`config.mk`:
```
export PLATFORM = ihp-sg13g2
export DESIGN_NAME = encoder_proj
export DESIGN_NICKNAME = d
export VERILOG_FILES = /design/src/rtl/encoder_proj.sv
export SDC_FILE = /design/constraint.sdc
export NUM_CORES = 1
export LEC_CHECK = 0
export BUFFER_PORTS_ARGS = -buffer_cell sg13g2_buf_2
export CELL_PAD_IN_SITES_DETAIL_PLACEMENT = 0
export CELL_PAD_IN_SITES_GLOBAL_PLACEMENT = 1
export CORE_MARGIN = 30
export CORE_UTILIZATION = 27
export CTS_CLUSTER_DIAMETER = 50
export DETAILED_ROUTE_END_ITERATION = 16
export GPL_ROUTABILITY_DRIVEN = 0
export PLACE_DENSITY_LB_ADDON = 0.1
export SETUP_SLACK_MARGIN = 0.1
export SLEW_MARGIN = 20
export SYNTH_ARGS = -nofsm -noshare
export SYNTH_HDL_FRONTEND = slang
export SYNTH_SLANG_ARGS = --single-unit
```
`constraint.sdc`:
```
create_clock -name wb_clk_i -period 1.7 [get_ports wb_clk_i]
set_clock_uncertainty 0.05 [all_clocks]
set_input_delay 0.17 -clock wb_clk_i [delete_from_list [all_inputs] [get_ports wb_clk_i]]
set_output_delay 0.17 -clock wb_clk_i [all_outputs]
set_load 0.02 [all_outputs]
```
`src/rtl/encoder_proj.sv`:
```
// rtl/encoder_proj.sv - Hamming(7,4) encoder: nibble FIFO feeding a one-deep codeword output register.
// Optional build macro ENCODER_PROJ_ERR_INJECT_EN adds single-bit error injection on the output load.
module encoder_proj #(
    parameter int FIFO_DEPTH = 4
) (
    input  logic                          wb_clk_i,
    input  logic                          wb_rst_i,
    input  logic [3:0]                    in_data,
    input  logic                          in_valid,
    output logic                          in_ready,
`ifdef ENCODER_PROJ_ERR_INJECT_EN
    input  logic                          inj_en,
    input  logic [2:0]                    inj_pos,
`endif
    output logic [6:0]                    io_out,
    output logic                          out_valid,
    input  logic                          out_ready,
    output logic [$clog2(FIFO_DEPTH):0]   fifo_level,
    output logic [7:0]                    sent_count
);

    localparam int AW = $clog2(FIFO_DEPTH);
    localparam int LW = AW + 1;
    localparam logic [LW-1:0] FULL_LEVEL = LW'(FIFO_DEPTH);

    logic [3:0]    r_mem [FIFO_DEPTH];
    logic [AW-1:0] r_wr_ptr;
    logic [AW-1:0] r_rd_ptr;
    logic [LW-1:0] r_level;
    logic [6:0]    r_cw;
    logic          r_out_valid;
    logic [7:0]    r_sent;

    logic          w_push;
    logic          w_pop;
    logic          w_out_xfer;
    logic          w_empty;
    logic [3:0]    w_head;
    logic [6:0]    w_flip;
    logic [6:0]    w_cw;

    // Bit k-1 of the result is codeword position k: p1 p2 d0 p4 d1 d2 d3.
    function automatic logic [6:0] hamming74(input logic [3:0] d);
        logic p1;
        logic p2;
        logic p4;
        p1 = d[0] ^ d[1] ^ d[3];
        p2 = d[0] ^ d[2] ^ d[3];
        p4 = d[1] ^ d[2] ^ d[3];
        return {d[3], d[2], d[1], p4, d[0], p2, p1};
    endfunction

    // in_ready depends only on registered level, so no path from out_ready.
    assign in_ready   = (r_level != FULL_LEVEL);
    assign w_empty    = (r_level == '0);
    assign w_push     = in_valid && in_ready;
    assign w_out_xfer = r_out_valid && out_ready;
    assign w_pop      = !w_empty && (!r_out_valid || w_out_xfer);
    assign w_head     = r_mem[r_rd_ptr];

    always_comb begin
        w_flip = '0;
`ifdef ENCODER_PROJ_ERR_INJECT_EN
        if (inj_en && (inj_pos != 3'd0)) begin
            w_flip = 7'd1 << (inj_pos - 3'd1);
        end
`endif
        w_cw = hamming74(w_head) ^ w_flip;
    end

    always_ff @(posedge wb_clk_i) begin
        if (!wb_rst_i && w_push) begin
            r_mem[r_wr_ptr] <= in_data;
        end
    end

    always_ff @(posedge wb_clk_i) begin
        if (wb_rst_i) begin
            r_wr_ptr    <= '0;
            r_rd_ptr    <= '0;
            r_level     <= '0;
            r_cw        <= '0;
            r_out_valid <= 1'b0;
            r_sent      <= '0;
        end else begin
            if (w_push) begin
                r_wr_ptr <= r_wr_ptr + AW'(1);
            end
            if (w_pop) begin
                r_rd_ptr <= r_rd_ptr + AW'(1);
            end
            case ({w_push, w_pop})
                2'b10:   r_level <= r_level + LW'(1);
                2'b01:   r_level <= r_level - LW'(1);
                default: r_level <= r_level;
            endcase
            if (w_pop) begin
                r_cw        <= w_cw;
                r_out_valid <= 1'b1;
            end else if (w_out_xfer) begin
                r_out_valid <= 1'b0;
            end
            if (w_out_xfer) begin
                r_sent <= r_sent + 8'd1;
            end
        end
    end

    assign io_out     = r_cw;
    assign out_valid  = r_out_valid;
    assign fifo_level = r_level;
    assign sent_count = r_sent;

endmodule

```
# Yosys cells after proc, flatten, opt, wreduce, memory -nomap -nowiden
# Memory sizes are Yosys's and may differ from the RTL's. A register that Yosys moved wholly into a read port is not among the register bits.
# Cells that the tools add are included.
dict set report totals {
  reg_bits 23
  latch_bits 0
  ram_bits 16
  romBits 0
  inputBits 8
  out_inout_bits 20
  word_cells 39
  memories 1
}
# name words word_bits rd rd_clocked_by_memory_dff wr line
set mem_list {}
lappend mem_list {r_mem 4 4 1 1 1 26} ;# logic [3:0] r_mem [FIFO_DEPTH];
dict set report classes {
  addsub 5
  n_mul 0
  div 0
  order_cmp 0
  eq_ne 3
  n_shift 0
  n_mux 7
  bitwise_logic 6
  reduce_logical 11
}
# operator count
set op_table {}
lappend op_table {{8-bit by 1-bit adder with 8-bit output (second input constant)} 1}
lappend op_table {{3-bit one-hot mux with 2 select lines} 1}
lappend op_table {{1-bit bitwise XOR} 6}
lappend op_table {{2-bit by 1-bit adder with 2-bit output (second input constant)} 2}
lappend op_table {{1-bit logical AND} 4}
lappend op_table {{1-bit two-way mux} 4}
lappend op_table {{2-bit two-way mux} 2}
lappend op_table {{2-bit nonzero test} 2}
lappend op_table {{3-bit by 1-bit adder with 3-bit output (second input constant)} 1}
lappend op_table {{1-bit logical NOT} 3}
lappend op_table {{3-bit logical NOT} 1}
lappend op_table {{3-bit inequality test (second input constant)} 1}
lappend op_table {{3-bit by 1-bit subtractor with 3-bit output (second input constant)} 1}
lappend op_table {{2-bit by 1-bit == test with 1-bit output (second input constant)} 1}
lappend op_table {{2-bit == test (second input constant)} 1}
lappend op_table {{1-bit logical OR} 1}

# Depth between registers and ports, before layout
# Gate-level depths: netlist (run 1).
dict set report depth {
  depth_word 5
  mapped_depth 6
  ltp_nobuf 5
}

# Worst setup path after synthesis (run 1)
# OpenSTA, ideal clock, no wires.
dict set report synth_path {
  kind {flip-flop to flip-flop}
  from {register (tool-made name)}
  to {register r_cw[3], in the netlist io_out[3]}
  setup_time_ns 0.125
  arrival_time_ns 0.917
  required_ns 1.525
  path_slack_ns 0.609
  path_stages_with_launch 7
  n_path_buf 1
  period_less_slack_ns 1.091
  cell_sequence {dfrbpq_1 -> buf_16 -> mux4_1 -> xnor2_1 -> xnor2_1 -> nand2_1 -> a21oi_2}
}
# item line
set synth_lines {}
lappend synth_lines {{end signal, assigned} 98} ;# r_cw <= w_cw;
lappend synth_lines {{end, declared} 30} ;# logic [6:0] r_cw;

==> results.toml, run 1 <==
[setup_path]
cp-start-kind = "flop"
ff2ff_path_depth = 5
worstPathArrival_ps = 1300
crit_fanout = 4
path_class = "flop to flop"
crit_path_end_kind = "flop"
r2r-end = "io_out[1]"
r2r_slack_ps = 450
worstPathRequired_ps = 1760

[route]
wl_per_cell_um = 23.2
postRouteAntennaNets = 0
drt-pass1-iter-count = 3
dr.first_iter.drc_count = 33
drt_wl_total_mm = 5.65
vias_per_cell = 4.94
vias = 1200
drc = 0

[synthesis]
synth_top_area_share_pct = 57.9
ys_types = 27
synth-seq-cells = 41
yosysWarnings = 1
synth.avg_cell_area_um2 = 21.7
seq_area_frac_synth_pct = 57.9
synth.largest_area_cell = "dfrbpq_1"
synthFlopType = "dfrbpq_1"
syn-cell-area_um2 = 3470
synthCells = 160
synth_area_leaders = "dfrbpq_1 (58%), mux2_1 (8.9%), xnor2_1 (4.6%)"

[floorplanning]
rows = 29
ios = 28
start_util_pct = 28.1
fp.dieW_um = 173
die-area_um2 = 30100
die-height_um = 173
core_um2 = 12400
nWellTaps = 0

[layout]
areaGrowthSynthToFinish_pct = 19.1
layout_common_cells = "dfrbpq_1 (41), tiehi (41), buf_2 (27)"
drive_gt1_share_pct = 18.1
diodes = 0
layout.cells.non_filler = 243
final_util_pct = 33.4
layout.nets = 246

[clock_network]
cts_max_path_buffers = 2
cts_sinks = 41
numCtsBuffers = 9
tritoncts = "done"
cts_max_level = 3
clkTransAtPathRegs_ps = 40
clk_latency_ps = 230
ctsHoldBuffers = 0
cts_setup_buffers = 0
post_cts_resized = 0
cts_root_buf = "buf_4"

[run]
maxCapViolations = 0

[grt]
grt_first_pass_wirelength_mm = 8.88
grtUsageTotal_pct = 2.71
grt_max_degree = 9
antenna_found_initial = 0
grt_overflow = 0
first_global_vias = 1345

[placement]
hpwl_mm = 4.41
post-place-ws_ps = 444
dp.cells = 227
io_buffers = 27

[timing]
hold_viol_final = 0
period_share_pct = 73.3
rsz0062_at_grt = "false"
drv_fanout = 0
tightest_slew_ps = 252
fin_ws_ps = 454
fin_crit_ps = 1250
setup_tns_ps = 0
slew_viol_final = 0
clock.fmax_ghz = 0.802
setup_viol = 0
hold_ws_ps = 33.2
slew-limit-headroom_pct = 90.0

[hold_path]
min_path_type = "input pin to flop"
hp-start = "wb_rst_i"
hold_depth = 2
min_to = "fifo_level[2]"

[power]
leakage_nw = 527
cellPowerDensity_nw_per_um2 = 687
peakVddDrop_mv = 6.26

[status]
status = "completed"
[where the power goes]
part	switching, mW	internal [mW]
Sequential	0.115	1.62
Combinational	0.316	0.343
Clock	0.234	0.207
[worst max-delay path by stage]
stage,cells past startpoint,slack (ps),endpoint,startpoint
floorplan,6,610,io_out[3],flop
global placement,5,430,io_out[1],flop
detailed placement,5,440,io_out[1],flop
CTS,5,430,io_out[1],flop
global route,5,370,io_out[3],flop
finish,5,450,io_out[1],flop
[metal layers]
layer	GRT usage [%]	routed length, µm	up-vias
Metal1	-	-	698
Metal2	6.06	2900	500
Metal3	4.89	2740	2
Metal4	0	13	0
Metal5	0	0	-
[metrics by stage]
step,area [µm²],power (mW)
2_1_floorplan,3760,2.28
3_3_place_gp,3960,2.44
3_5_place_dp,3960,2.44
4_1_cts,4130,2.89
5_1_grt,4130,3.00
6_report,4130,2.84
[worst max-delay path, stage by stage, from the launching register on]
cell and delay (ps):
dfrbpq_1 310, mux4_1 340, xnor2_1 150, xnor2_1 130
nand2_1 80, a21oi_2 70
[cell families after synthesis]
logic type                after synthesis  share of synthesized area (%)
and+or+nand+nor                        56                           13.7
DFF                                    41                           57.9
muxes                                  21                           13.3
xor gates and xnor gates               19                           7.95
AOI/OAI and AO/OA                      14                           4.23
buffers and inverters                   8                           2.72
other                                   1                          0.209
[sequential cells by signal, summed over array words and instances, names as in the netlist, named ones only]
signal,flops
r_mem,16
sent_count,8
io_out,7
fifo_level,3
r_rd_ptr,2
r_wr_ptr,2
out_valid,1
[synth_stat cells (3+ instances only)]
cell	number
mux2_1	17
nor2_1	16
a21oi_2	3
nand3_1	6
inv_1	3
xor2_1	8
a21oi_1	8
xnor2_1	11
mux4_1	4
nand2_1	21
dfrbpq_1	41
[cell type report]
| class | count | area [µm²] |
|---|---|---|
| clock buffers | 9 | 131 |
| clock inverters | 7 | 38.1 |
| fillers | 821 | 8230 |
| inverters | 3 | 16.3 |
| multi-input cells | 110 | 1360 |
| flip-flops and latches | 41 | 2010 |
| tie cells | 41 | 298 |
| repair buffers | 32 | 281 |
No activity file was read; power rests on OpenSTA's default activity.
==> inputs of run 2 (changes only) <==
ABC_AREA = 1   (was not set)
clock period = 1 ns   (was 1.7 ns; I/O delays follow)
==> run 2 against run 1 <==
Flip-flop and latch count stayed put; non-clock buffer count is 51 higher; core utilization is 5.4 points higher; combinational power grew to 3.1 times the previous value; via count is 46% higher; clock power is 70% higher; global-route usage is 0.50 points higher; die area is 2.5% higher; area after synthesis is 3.8% higher; the flow now finishes with violations (negative setup slack); largest power group unchanged; setup slack worse by 480 ps; register-to-register slack worse by 480 ps; sequential power is 69% higher.
==> results.toml, run 2 <==
[status]
status = "finished, violations left"
failed_checks = "negative setup slack"

[setup_path]
cp-start-kind = "flop"
r2r-end = "sent_count[7]"
path_class = "flop to flop"
crit_path_end_kind = "flop"
worstSetupEndpoint = "sent_count[7]"
r2r_slack_ps = -30
worstPathArrival_ps = 1090
crit_fanout = 4
r2r-start = "out_valid"
worstPathRequired_ps = 1060
ff2ff_path_depth = 7
crit_start = "out_valid"

[route]
vias = 1751
wl_metal3_mm = 3.24
postRouteAntennaNets = 0
dr.first_iter.drc_count = 49
drt_wl_total_mm = 7.10
drc = 0
vias_per_cell = 4.77
wl_metal4_um = 1
wl_per_cell_um = 19.3
metal2Wirelength_mm = 3.86
drt-pass1-iter-count = 4

[hold_path]
hold_depth = 3
min_path_type = "input pin to flop"

[layout]
n_fill_cell = 869
top_register = "r_mem"
final_util_pct = 38.8
largest_reg_flops = 16
layout.cells.non_filler = 367
multi_input_area_um2 = 1600
areaGrowthSynthToFinish_pct = 40.8
drive_gt1_share_pct = 33.5
diodes = 0
layout_common_cells = "tiehi (41), buf_1 (39), dfrbpq_1 (33)"
register_area_um2 = 2020
final_common_cell = "tiehi"
layout.nets = 370

[clock_network]
clk_latency_ps = 230
cts_root_buf = "buf_4"
tritoncts = "done"
cts_sinks = 41
cts_max_level = 3
clkTransAtPathRegs_ps = 50
cts_max_path_buffers = 2
numCtsBuffers = 9

[floorplanning]
fp.dieW_um = 175
start_util_pct = 27.6
die-height_um = 175
nWellTaps = 0
rows = 30
ios = 28
core_um2 = 13100
die-area_um2 = 30800

[timing]
fin_crit_ps = 1030
clock.fmax_ghz = 0.975
fin_ws_ps = -25.6
setup_viol = 8
slew_viol_final = 0
slew-limit-headroom_pct = 93.0
tightest_slew_ps = 175
period_share_pct = 103
hold_viol_final = 0
rsz0062_at_grt = "true"
drv_fanout = 0

[synthesis]
synth.largest_area_cell = "dfrbpq_1"
synth_top_area_share_pct = 55.8
seq_area_frac_synth_pct = 55.8
yosysWarnings = 1
synth_most_common_cell = "nand2_1"
synth.avg_cell_area_um2 = 15.3
syn-cell-area_um2 = 3600
synth_area_leaders = "dfrbpq_1 (56%), nand2_1 (11%), o21ai_1 (6.3%)"
ys_types = 23
synth-seq-cells = 41
synthCells = 236
synthFlopType = "dfrbpq_1"
synthTopCellsByCount = "nand2_1 (54), dfrbpq_1 (41), o21ai_1 (25)"

[run]
maxCapViolations = 0

[grt]
grtUsageTotal_pct = 3.21
first_global_vias = 1827
grt_overflow = 0
antenna_found_initial = 0
grt_max_degree = 9
grt_first_pass_wirelength_mm = 11.0

[power]
cellPowerDensity_nw_per_um2 = 1120
leakage_nw = 519
peakVddDrop_mv = 16.4

[placement]
io_buffers = 27
dp.cells = 331
hpwl_mm = 5.44
run 2: cell types whose count changed in the layout (fill, tap and decap cells not counted), sizes merged, moves of 6 or more:
cell   delta
buf      +49
nand2    +37
o21ai    +23
inv      +21
mux2     -16
nor3     +14
xnor2    -10
xor2      -8
nand3     +6
nor2b     +6
run 2: area by class of cell:
class | instances | area share, %
timing repair buffer | 83 | 16.4
multi-input combinational | 162 | 31.5
clock inverter | 7 | 0.752
clock buffer | 9 | 2.58
sequential | 41 | 39.9
inverter | 24 | 2.97
tie | 41 | 5.87
run 2: logic make-up after synthesis:
group	count (synthesis)	synth area share, %
DFF	41	55.8
AOI/OAI and AO/OA	41	10.4
muxes	1	0.504
and+or+nand+nor	119	27.1
other	1	0.202
buffers and inverters	32	5.64
xor gates and xnor gates	1	0.403
run 2: worst min path at each step:
stage	slack, ps	start	to
2_1_floorplan	180	out_ready	sent_count[0]
3_3_place_gp	230	r_mem[3][1]	r_mem[3][1]
3_5_place_dp	230	r_mem[3][1]	r_mem[3][1]
4_1_cts	6	wb_rst_i	r_wr_ptr[0]
5_1_grt	40	in_data[0]	r_mem[2][0]
6_report	60	in_data[0]	r_mem[2][0]
run 2: critical path, cell delays in order, from the launching register on:
cell      delay, ps
dfrbpq_2        190
nand2_2          50
nor3_2           80
nand3_1         150
nor3_2          160
nand2_2          80
nand2b_2         40
nor2b_2          90
run 2: layer usage:
metal	part of all wire (%)	global-route usage, %	up-vias
Metal1	-	-	1010
Metal2	54	7.83	739
Metal3	46	5.27	2
Metal4	0.014	0	0
Metal5	0	0	-
run 2: repair_timing:
action,CTS,global route
hold endpoints to repair,0,1
setup buffers,10,8
hold buffers,0,2
resized for setup,24,29
pin swaps,17,12
setup endpoints to repair,33,38
run 2: where the power goes:
| part | internal (mW) | total [mW] | switching, mW |
|---|---|---|---|
| combinational | 0.985 | 2.01 | 1.03 |
| sequential | 2.77 | 2.94 | 0.177 |
| clock | 0.352 | 0.750 | 0.398 |
| total | 4.10 | 5.70 | 1.60 |
run 2: per-stage QoR:
| step | TNS (ps) | area [µm²] | hold WS, ps | total power, mW | setup WS [ps] |
|---|---|---|---|---|---|
| 3_3_place_gp | -65.3 | 4460 | 228 | 4.53 | -22.3 |
| 2_1_floorplan | -36.3 | 4000 | 179 | 4.03 | -36.3 |
| 3_5_place_dp | -140 | 4460 | 232 | 4.53 | -54.9 |
| 5_1_grt | -1740 | 5070 | 42.2 | 6.06 | -138 |
| 4_1_cts | -119 | 4840 | 5.73 | 5.55 | -49.2 |
| 6_report | -48.5 | 5070 | 55.2 | 5.70 | -25.6 |
